`src/rtl/truth_table_sweeper.sv`:
```
// Programmable truth-table generator: one minterm mask per function, swept row by
// row over a valid/ready stream while per-function minterm counts accumulate.
module truth_table_sweeper #(
    parameter int unsigned N_IN   = 3,
    parameter int unsigned N_FUNC = 5,
    parameter int unsigned IDXW   = (N_FUNC > 1) ? $clog2(N_FUNC) : 1
) (
    input  logic                 clk,
    input  logic                 rst,
    input  logic                 cfg_we,
    input  logic [IDXW-1:0]      cfg_idx,
    input  logic [(1<<N_IN)-1:0] cfg_mask,
    input  logic                 start,
    output logic                 out_valid,
    input  logic                 out_ready,
    output logic [N_IN-1:0]      out_row,
    output logic [N_FUNC-1:0]    out_val,
    output logic                 busy,
    output logic                 done,
    input  logic [IDXW-1:0]      cnt_sel,
    output logic [N_IN:0]        cnt_out
);

    localparam int unsigned ROWS = 1 << N_IN;
    localparam int unsigned CNTW = N_IN + 1;

    localparam logic [1:0] ST_IDLE  = 2'd0;
    localparam logic [1:0] ST_SWEEP = 2'd1;
    localparam logic [1:0] ST_DONE  = 2'd2;

    logic [1:0]        state_q, state_d;
    logic [N_IN-1:0]   row_q, row_d;
    logic [ROWS-1:0]   mask_q [N_FUNC];
    logic [ROWS-1:0]   mask_d [N_FUNC];
    logic [CNTW-1:0]   cnt_q  [N_FUNC];
    logic [CNTW-1:0]   cnt_d  [N_FUNC];
    logic              out_valid_q, out_valid_d;
    logic [N_IN-1:0]   out_row_q, out_row_d;
    logic [N_FUNC-1:0] out_val_q, out_val_d;
    logic              busy_q, busy_d;
    logic              done_q, done_d;
    logic              hs;

    assign hs = out_valid_q & out_ready;

    // Next-state, mask/count updates and registered output values
    always_comb begin
        state_d = state_q;
        row_d   = row_q;
        mask_d  = mask_q;
        cnt_d   = cnt_q;

        case (state_q)
            ST_IDLE: begin
                // Indices with no matching function simply match nothing
                if (cfg_we) begin
                    for (int f = 0; f < int'(N_FUNC); f++) begin
                        if (cfg_idx == IDXW'(f)) begin
                            mask_d[f] = cfg_mask;
                        end
                    end
                end
                if (start) begin
                    state_d = ST_SWEEP;
                    row_d   = '0;
                    for (int f = 0; f < int'(N_FUNC); f++) begin
                        cnt_d[f] = '0;
                    end
                end
            end
            ST_SWEEP: begin
                if (hs) begin
                    for (int f = 0; f < int'(N_FUNC); f++) begin
                        cnt_d[f] = cnt_q[f] + CNTW'(mask_q[f][row_q]);
                    end
                    if (row_q == N_IN'(ROWS - 1)) begin
                        state_d = ST_DONE;
                    end else begin
                        row_d = row_q + N_IN'(1);
                    end
                end
            end
            ST_DONE: begin
                state_d = ST_IDLE;
            end
            default: begin
                state_d = ST_IDLE;
            end
        endcase

        // Outputs are derived from the next state so they line up with it after the edge
        out_valid_d = (state_d == ST_SWEEP);
        busy_d      = (state_d == ST_SWEEP);
        done_d      = (state_d == ST_DONE);
        out_row_d   = '0;
        out_val_d   = '0;
        if (state_d == ST_SWEEP) begin
            out_row_d = row_d;
            for (int f = 0; f < int'(N_FUNC); f++) begin
                out_val_d[f] = mask_d[f][row_d];
            end
        end
    end

    always_ff @(posedge clk or posedge rst) begin
        if (rst) begin
            state_q     <= ST_IDLE;
            row_q       <= '0;
            out_valid_q <= 1'b0;
            out_row_q   <= '0;
            out_val_q   <= '0;
            busy_q      <= 1'b0;
            done_q      <= 1'b0;
            for (int f = 0; f < int'(N_FUNC); f++) begin
                mask_q[f] <= '0;
                cnt_q[f]  <= '0;
            end
        end else begin
            state_q     <= state_d;
            row_q       <= row_d;
            out_valid_q <= out_valid_d;
            out_row_q   <= out_row_d;
            out_val_q   <= out_val_d;
            busy_q      <= busy_d;
            done_q      <= done_d;
            for (int f = 0; f < int'(N_FUNC); f++) begin
                mask_q[f] <= mask_d[f];
                cnt_q[f]  <= cnt_d[f];
            end
        end
    end

    // Count readback; out-of-range selects read as zero
    always_comb begin
        cnt_out = '0;
        for (int f = 0; f < int'(N_FUNC); f++) begin
            if (cnt_sel == IDXW'(f)) begin
                cnt_out = cnt_q[f];
            end
        end
    end

    assign out_valid = out_valid_q;
    assign out_row   = out_row_q;
    assign out_val   = out_val_q;
    assign busy      = busy_q;
    assign done      = done_q;

endmodule

```
`config.mk`:
```
export PLATFORM = asap7
export DESIGN_NAME = truth_table_sweeper
export DESIGN_NICKNAME = d
export VERILOG_FILES = /design/src/rtl/truth_table_sweeper.sv
export SDC_FILE = /design/constraint.sdc
export NUM_CORES = 1
export LEC_CHECK = 0
export BUFFER_PORTS_ARGS = -buffer_cell BUFx4_ASAP7_75t_R
export CORE_ASPECT_RATIO = 0.7
export CORE_MARGIN = 0.5
export CORE_UTILIZATION = 61
export CORNER = TC
export DETAILED_ROUTE_END_ITERATION = 7
export HOLD_SLACK_MARGIN = 2.0
export PLACE_DENSITY = 0.8
export SYNTH_ARGS = -nofsm -noshare
export SYNTH_HDL_FRONTEND = slang
export SYNTH_SLANG_ARGS = --single-unit
```
`constraint.sdc`:
```
# times in ps, capacitances in fF
create_clock -name clk -period 351 [get_ports clk]
set_input_delay 52.65 -clock clk [delete_from_list [all_inputs] [get_ports clk]]
set_output_delay 52.65 -clock clk [all_outputs]
set_load 1 [all_outputs]
```
==> flow_summary_export.csv, run 1 <==
group,metric,value,unit
routing,drtIter0Drc,107,
place,dpl.hpwl,990,microns
power_and_ir_drop,leakage,0.0529,uW
synthesis,ys_seq_area_share,41.8,%
grt,grt_usage,13.1,%
sta,fmax,2960,MHz
layout,fin_util,70.5,%
clocking,root_buffer,"BUFx4",
routing,wire_per_inst,2.10,microns
grt,grt.busiest_layer,"M2",
synthesis,avgSynthCellArea,0.137,sq um
flow_run,cap_viol_max_count,0,
layout,area_delta_synth_final,13.9,%
sta,fin_crit_sh,96.2,%
synthesis,yosysWarnings,1,
routing,firstDrtPassIters,4,
grt,grt_overflow,0,
layout,fin_nets,604,
place,place_congestion,0.575,
grt,use_m2,33.0,%
sta,slew_violations,0,
synthesis,synth_commonest_cells,"DFFASRHQNx1, INVx1, NAND2x1",
sta,maxSlewHeadroom,55.6,%
routing,wirelength,1370,microns
worst_setup_path,cp_max_fo,10,
routing,ant_nets,0,
status,status,"complete, no violations",
place,dp_cells,637,
synthesis,synth_async_sr_flop_share,100,%
synthesis,synth.distinct_cells,32,
die,rows,32,
layout,drive_above_1_share,37.0,%
clocking,cts_buffers,9,
sta,worstMarginPinSlew,142,ps
clocking,htreeDepth,3,
clocking,path_clk_slew,22,ps
place,port_buffers,33,
clocking,cts_tree,"built",
sta,fin_skew,4.12,ps
die,start_util,61.9,%
clocking,clk_path_buf_depth,2,
clocking,ctsHoldBuffers,0,
layout,design_area,75.4,sq um
worst_setup_path,critPathMaxStageDelay,87,ps
worst_setup_path,critPathRequiredTime,397,ps
routing,drcViolationCount,0,
clocking,cts_repair_resize_count,0,
grt,grt_max_degree,46,
worst_setup_path,end_kind,"flop",
clocking,clk_latency,64,ps
die,io_pins,34,
grt,grtUsagem3,24.9,%
grt,grt_pass1_vias,4151,
routing,routed_via_density,7.42,
routing,wl_m4,207,microns
power_and_ir_drop,p_per_area,20100,nW/um^2
layout,diodes,0,
layout,instances_no_fill,653,
synthesis,synthFlopType,"DFFASRHQNx1",
synthesis,netlist_instances,482,
worst_setup_path,slowest_stage,"DFFASRHQNx1",
routing,wl_m2,479,microns
die,core,107,sq um
power_and_ir_drop,ir_worst_vdd,0.00506,V
sta,rsz0062_at_grt,"no",
worst_setup_path,worstPathArrival,384,ps
synthesis,synth_top_area_share,41.8,%
grt,grt_pass1_wl,2120,microns
sta,period_needed,338,ps
sta,finalSetupTns,0,ps
clocking,clkSinkCount,73,
synthesis,synthesis.area,66.1,sq um
worst_setup_path,path_cells,"INVx1, OA211x2, OR3x1, AND3x1, XNOR2x2, AND2x2",
die,dieArea,131,sq um
grt,grtUsagem4,4.61,%
die,die_w,13.4,microns
worst_setup_path,critPathKind,"flop to flop",
sta,finalSetupViolCount,0,
synthesis,synthTopCellsByArea,"DFFASRHQNx1, OA211x2, NAND2x1, AND2x2, OA21x2",
hold_path,holdCritPathClass,"input port to asynchronous set/reset pin",
sta,hold_viol,0,
synthesis,yosysMostFrequentCell,"DFFASRHQNx1",
place,postPlaceCellArea,73.3,sq um
routing,wl_m3,668,microns
synthesis,synth_seq_cells,73,
worst_setup_path,critical_path.startpoint_type,"flop",
die,die_y,9.71,microns
synthesis,yosys.area.top_type,"DFFASRHQNx1",
routing,route.vias.total,4842,
layout,fill_cells,570,
## state kept, by name, summed over array words and instances (netlist names)
register,count
out_val,5
mask_q,40
cnt_q,20
busy,1
out_row,3
done,1
row_q,3
## per-layer routing
| layer | vias to the layer above | part of all wire [%] |
|---|---|---|
| M7 | - | 0 |
| M6 | 0 | 0 |
| M5 | 0 | 1.3 |
| M4 | 37 | 15 |
| M3 | 405 | 49 |
| M2 | 2640 | 35 |
| M1 | 1760 | - |
## layout make-up
cell class	instances	area (sq um)	share of cell area, %
Multi-Input combinational cell	320	33.2	44.0
Tie cell	73	3.19	4.24
Sequential cell	73	27.7	36.7
Timing Repair Buffer	48	4.86	6.44
Inverter	60	2.64	3.50
Tap cell	64	1.87	2.48
Clock buffer	15	1.98	2.63
## cells by family (layout without fill, tap and decap cells)
| group | after synthesis | count (layout) | synth area share (%) |
|---|---|---|---|
| AOI/OAI and AO/OA | 120 | 120 | 20.8 |
| DFF | 73 | 73 | 41.8 |
| buffers and inverters | 88 | 123 | 7.98 |
| xor gates and xnor gates | 10 | 10 | 2.42 |
| and+or+nand+nor | 190 | 190 | 26.9 |
| other | 1 | 73 | 0.0661 |
## worst max-delay path: cells and delay by family (launching register included)
kind | cells | cell delay (ps)
AOI/OAI and AO/OA | 1 | 58
buffers and inverters | 1 | 52
DFF | 1 | 87
and+or+nand+nor | 3 | 90
xor gates and xnor gates | 1 | 30
## layout by cell type, fill, tap and decap left out, drive strengths merged, types with 7 or more instances in the layout
cell type	count
AND2	36
AND3	18
AND4	7
AO21	25
BUF	63
DFFASRHQN	73
INV	60
NAND2	49
NOR2	27
OA21	28
OA211	45
OR2	18
OR3	20
TIEHI	73
XNOR2	10
## power breakdown
| group | leakage [uW] | internal (uW) | switching [uW] | total [uW] |
|---|---|---|---|---|
| clock network | 0.00261 | 106 | 83.6 | 189 |
| registers | 0.0132 | 413 | 93.2 | 506 |
| logic | 0.0371 | 441 | 377 | 819 |
## final timing paths
kind / from / end / slack, ps / cells past startpoint
min in group clk: cfg_mask[2] / mask_q[34] / 24 / 2
min reg2reg: mask_q[18] / mask_q[18] / 71 / 2
min: rst / cnt_q[11] / 18 / 2
max reg2reg: row_q[0] / cnt_q[10] / 13 / 6
max: row_q[0] / cnt_q[10] / 13 / 6
max in group asynchronous: rst / out_val[1] / 228 / 3
## metrics by stage
step                hold slack [ps]  worst slack [ps]  power [uW]
finish                         18.1              13.3        1510
CTS                            21.5              8.49        1510
floorplan                      62.2              52.4        1200
global placement               71.0              19.2        1310
detailed placement             71.7              14.3        1320
global route                   22.2              9.53        1560
## repair_timing
item,in CTS,in global routing
setup endpoints to repair,0,1
setup buffers,0,1
endpoints found under the hold margin,0,0
(Power assumes the default switching activity.)
==> run 2, diff against run 1 <==
GPL_TIMING_DRIVEN = 0   (was unset)
==> run 2 against run 1 <==
Via count up 0.64%. Cell count up 2.1%. Final area up 1.9%. Non-clock buffer count up 13. Worst setup slack better by 7.1 ps. Largest cell class unchanged.
==> flow_summary_export.csv, run 2 (synthesis results as in run 1) <==
group,metric,value,unit
grt,grt_max_degree,29,
clocking,path_clk_slew,26,ps
routing,wire_per_inst,2.12,microns
worst_setup_path,path_cells,"BUFx3, OR2x2, AO32x1, AO22x2, INVx1, BUFx3, OR3x1, OA211x2, OR4x1",
flow_run,cap_viol_max_count,0,
clocking,cts_buffers,9,
worst_setup_path,critPathRequiredTime,409,ps
power_and_ir_drop,power_frac_clock,11.4,%
power_and_ir_drop,power.switching,568,uW
layout,area_delta_synth_final,16.1,%
sta,fin_skew,4.84,ps
worst_setup_path,critPathKind,"flop to flop",
worst_setup_path,cp_common_cell,"BUFx3",
power_and_ir_drop,p_per_area,19800,nW/um^2
layout,drive_above_1_share,38.5,%
power_and_ir_drop,seq_power_share,33.1,%
worst_setup_path,slowest_stage,"DFFASRHQNx1",
grt,grt_usage,13.6,%
power_and_ir_drop,ir_worst_vdd,0.00473,V
place,place_congestion,0.606,
layout,fill_cells,547,
worst_setup_path,critical_path.startpoint_type,"flop",
sta,fmax,3020,MHz
worst_setup_path,cp_max_fo,10,
die,core,107,sq um
sta,rsz0062_at_grt,"no",
clocking,clkSinkCount,73,
sta,finalSetupViolCount,0,
routing,wl_m2,506,microns
layout,regArea,27.7,sq um
clocking,postCtsSetupRepairBufs,0,
worst_setup_path,critPathMaxStageDelay,59,ps
power_and_ir_drop,swShare,37.5,%
place,port_buffers,31,
clocking,ctsHoldBuffers,0,
layout,fin_nets,617,
routing,wl_m4,206,microns
power_and_ir_drop,leakage,0.0555,uW
layout,fin_util,71.9,%
routing,drcViolationCount,0,
sta,hold_viol,0,
routing,wirelength,1410,microns
die,rows,32,
die,die_w,13.4,microns
clocking,cts_repair_resize_count,0,
power_and_ir_drop,power,1520,uW
sta,slew_violations,0,
grt,grt_overflow,0,
die,dieArea,131,sq um
routing,firstDrtPassIters,3,
place,dpl.hpwl,1040,microns
worst_setup_path,end_kind,"flop",
routing,drtIter0Drc,124,
sta,finalSetupTns,0,ps
hold_path,holdCritPathClass,"input port to asynchronous set/reset pin",
die,io_pins,34,
place,pre_cts_slack,32.4,ps
clocking,htreeDepth,3,
layout,top_register,"mask_q",
layout,diodes,0,
power_and_ir_drop,internal-power,948,uW
sta,worstMarginPinSlew,114,ps
worst_setup_path,cp_num_buf_inv,3,
layout,final_cell_mix,"DFFASRHQNx1, TIEHIx1, INVx1",
grt,grt_pass1_wl,2190,microns
status,status,"complete, no violations",
routing,route.vias.total,4873,
sta,holdWs,15.0,ps
grt,grt_pass1_vias,4362,
sta,layout_setup_ws,20.4,ps
power_and_ir_drop,p_comb_share,55.5,%
layout,largest_register_ffs,40,
sta,fin_crit_sh,94.2,%
sta,period_needed,331,ps
clocking,clk_latency,65,ps
routing,routed_via_density,7.31,
routing,ant_nets,0,
worst_setup_path,crit_family,"simple AND/OR/NAND/NOR gates",
die,start_util,61.9,%
sta,maxSlewHeadroom,64.5,%
routing,wl_m3,678,microns
layout,multi_input_area,33.2,sq um
clocking,cts_tree,"built",
worst_setup_path,worstPathArrival,388,ps
clocking,clk_path_buf_depth,2,
die,die_y,9.71,microns
clocking,root_buffer,"BUFx4",
==> run 2: changes by cell type in the layout (fill, tap and decap cells not counted), moves of 2 or more <==
cell	before	now
BUFx3	12	7
BUFx2	1	15
BUFx16f	0	2
BUFx4	42	40
BUFx6f	3	7
BUFx10	4	1
==> run 2: final cells by class <==
| class | instances | area share, % |
|---|---|---|
| multi-input cells | 320 | 43.2 |
| flip-flops and latches | 73 | 36.0 |
| repair buffers | 33 | 4.96 |
| tie cells | 73 | 4.16 |
| plain buffers | 28 | 3.46 |
| inverters | 60 | 3.44 |
| well taps | 64 | 2.43 |
| clock buffers | 13 | 2.01 |
| clock inverters | 3 | 0.342 |
==> run 2: path summary, 6_finish.rpt <==
kind                       startpoint    endpoint  slack, ps  cells after the start
min in group clk                start    row_q[2]         24                      3
hold reg to reg            mask_q[17]  mask_q[17]         72                      2
max in group asynchronous         rst  out_row[1]        253                      3
setup / recovery             row_q[1]  out_val[4]         20                      9
setup reg to reg             row_q[1]  out_val[4]         20                      9
hold / removal                    rst    cnt_q[7]         15                      2
==> run 2: metal layers <==
metal / GRT usage [%] / part of all wire (%) / vias to the layer above
M3: 25.6 / 48 / 373
M2: 34.4 / 36 / 2674
M6: 0 / 0 / 0
M7: 0 / 0 / -
M4: 4.89 / 15 / 39
M1: - / - / 1787
M5: 2.58 / 1.6 / 0
==> run 2: per-stage QoR <==
step	cell area [sq um]	instances
floorplan	69.3	554
global placement	74.3	649
detailed placement	75.0	651
CTS	76.8	667
global route	76.8	667
finish	76.8	667
==> run 2: power by group through the flow <==
stage               Sequential (uW)  Clock, uW  Combinational, uW
global route                    508        181                873
floorplan                       497          0                702
detailed placement              509          0                831
global placement                507          0                821
finish                          502        173                842
CTS                             501        174                835
==> run 3, diff against run 2 <==
ABC_AREA = 1   (was unset)
CORE_UTILIZATION = 62   (was 61)
PLACE_DENSITY = 0.81   (was 0.8)
==> run 3 against run 2 <==
Wire length increased by 3.9%. Flip-flop and latch count unchanged. Synthesized cell count increased by 14%. Global-route usage decreased by 0.24 points. Core utilization increased by 1.4 points. Register-to-register slack got worse by 4 ps. Clock power increased by 9%. Fmax decreased by 1.2%. Critical path type unchanged. Largest cell class unchanged.
==> flow_summary_export.csv, run 3 <==
group,metric,value,unit
sta,fin_skew,4.36,ps
grt,grt_max_degree,31,
worst_setup_path,cp-startpoint,"done",
clocking,cts_buffers,9,
power_and_ir_drop,swShare,46.5,%
worst_setup_path,r2r.worst_path.cells,9,
sta,maxSlewHeadroom,63.5,%
place,place_congestion,0.557,
synthesis,ys_seq_area_share,37.4,%
synthesis,synthesis.area,74.0,sq um
clocking,clk_path_buf_depth,2,
power_and_ir_drop,power_frac_clock,10.8,%
worst_setup_path,rr_startpoint,"done",
layout,largest_register_ffs,40,
power_and_ir_drop,leakage,0.0571,uW
die,die_y,10.1,microns
layout,final_cell_mix,"DFFASRHQNx1, TIEHIx1, NOR2x1",
routing,wire_per_inst,1.99,microns
routing,routed_via_density,7.25,
sta,fin_crit_sh,95.3,%
routing,drtIter0Drc,108,
die,start_util,63.8,%
clocking,cts_tree,"built",
layout,top_register,"mask_q",
die,rows,33,
routing,firstDrtPassIters,4,
die,core,116,sq um
clocking,clkSinkCount,73,
clocking,path_clk_slew,23,ps
synthesis,synth.distinct_cells,26,
sta,fmax,2990,MHz
worst_setup_path,critPathRequiredTime,395,ps
routing,drcViolationCount,0,
power_and_ir_drop,internal-power,933,uW
synthesis,netlist_instances,550,
worst_setup_path,critical_path.startpoint_type,"flop",
worst_setup_path,worstPathArrival,378,ps
flow_run,cap_viol_max_count,0,
synthesis,synthTopCellsByArea,"DFFASRHQNx1, OAI21x1, NOR2x1, AOI21x1, NOR3x1",
clocking,root_buffer,"BUFx4",
synthesis,avgSynthCellArea,0.135,sq um
worst_setup_path,cp_max_fo,10,
sta,finalSetupViolCount,0,
die,io_pins,34,
clocking,clk_latency,63,ps
power_and_ir_drop,power,1750,uW
hold_path,holdCritPathClass,"input port to asynchronous set/reset pin",
layout,instances_no_fill,738,
routing,route.vias.total,5350,
grt,grt_overflow,0,
clocking,ctsHoldBuffers,0,
worst_setup_path,end_kind,"flop",
layout,design_area,85.0,sq um
synthesis,yosysMostFrequentCell,"DFFASRHQNx1",
power_and_ir_drop,seq_power_share,29.5,%
sta,slew_violations,0,
grt,grt_usage,13.4,%
layout,regArea,27.7,sq um
layout,drive_above_1_share,20.8,%
worst_setup_path,critPathKind,"flop to flop",
clocking,cts_repair_resize_count,0,
layout,multi_input_area,40.9,sq um
sta,period_needed,335,ps
sta,worstMarginPinSlew,117,ps
die,die_w,14.1,microns
synthesis,synth_async_sr_flop_share,100,%
synthesis,synth_top_area_share,37.4,%
layout,fin_nets,687,
place,dp_cells,723,
place,port_buffers,33,
layout,diodes,0,
grt,grt_pass1_vias,4776,
worst_setup_path,worst-r2r-setup-slack,16,ps
layout,fill_cells,603,
power_and_ir_drop,ir_worst_vdd,0.00750,V
sta,hold_viol,0,
synthesis,synthFlopType,"DFFASRHQNx1",
clocking,htreeDepth,3,
layout,area_delta_synth_final,14.9,%
routing,wirelength,1470,microns
clocking,postCtsSetupRepairBufs,0,
status,status,"complete, no violations",
sta,rsz0062_at_grt,"no",
synthesis,synth_seq_cells,73,
synthesis,yosys.area.top_type,"DFFASRHQNx1",
synthesis,yosysWarnings,1,
power_and_ir_drop,power.switching,812,uW
place,dpl.hpwl,1130,microns
power_and_ir_drop,p_per_area,20500,nW/um^2
grt,grt_pass1_wl,2340,microns
place,postPlaceCellArea,83.0,sq um
routing,ant_nets,0,
die,dieArea,143,sq um
synthesis,synth_commonest_cells,"DFFASRHQNx1, NOR2x1, OAI21x1",
sta,finalSetupTns,0,ps
power_and_ir_drop,p_comb_share,59.6,%
[run 3: metal layers]
metal	routed length, microns	GRT usage, %	vias to the layer above
M5	19	2.09	0
M2	571	34.3	2959
M3	700	25.9	372
M1	-	-	1982
M4	177	3.56	37
M7	0	0	-
M6	0	0	0
[run 3: final cells by class]
class	count	share of cell area, %
repair buffers	35	4.65
plain buffers	27	3.09
well taps	66	2.26
tie cells	73	3.76
multi-input cells	388	48.1
inverters	61	3.26
flip-flops and latches	73	32.6
clock buffers	15	2.33
[run 3: power groups by stage]
stage	Combinational (uW)	Sequential [uW]	Clock (uW)
floorplan	882	512	0
global placement	1020	522	0
detailed placement	1030	523	0
CTS	1040	515	190
global route	1080	522	197
finish	1040	515	189
[run 3: logic make-up after synthesis]
group | count (synthesis) | synth area share, %
AND/OR/NAND/NOR | 216 | 30.3
buffers and inverters | 88 | 7.27
AO/OA/AOI/OAI | 172 | 25.0
other | 1 | 0.0591
flip-flops | 73 | 37.4
[run 3: per-stage QoR]
step | setup slack, ps | hold slack, ps | util (%)
detailed placement | 21.5 | 71.1 | 71.6
CTS | 19.2 | 18.5 | 73.3
global placement | 23.6 | 70.6 | 71.1
floorplan | 50.3 | 60.5 | -
global route | 4.43 | 19.2 | 73.3
finish | 16.4 | 18.0 | 73.3
[run 3: critical path, cell delays in order, from the launching register on]
cell         delay [ps]
DFFASRHQNx1          80
AND2x4               37
NAND3x2              43
NOR2x2               40
BUFx6f               34
NOR2x2               13
OAI21x1              12
AOI21x1              16
OAI21x1              18
NAND2x2              15
[run 3: path summary, 6_finish.rpt]
| check | to |
|---|---|
| max in group asynchronous | mask_q[4] |
| setup reg to reg | out_val[3] |
| min in group clk | mask_q[19] |
| hold reg to reg | cnt_q[8] |
| setup / recovery | out_val[3] |
| hold / removal | cnt_q[10] |
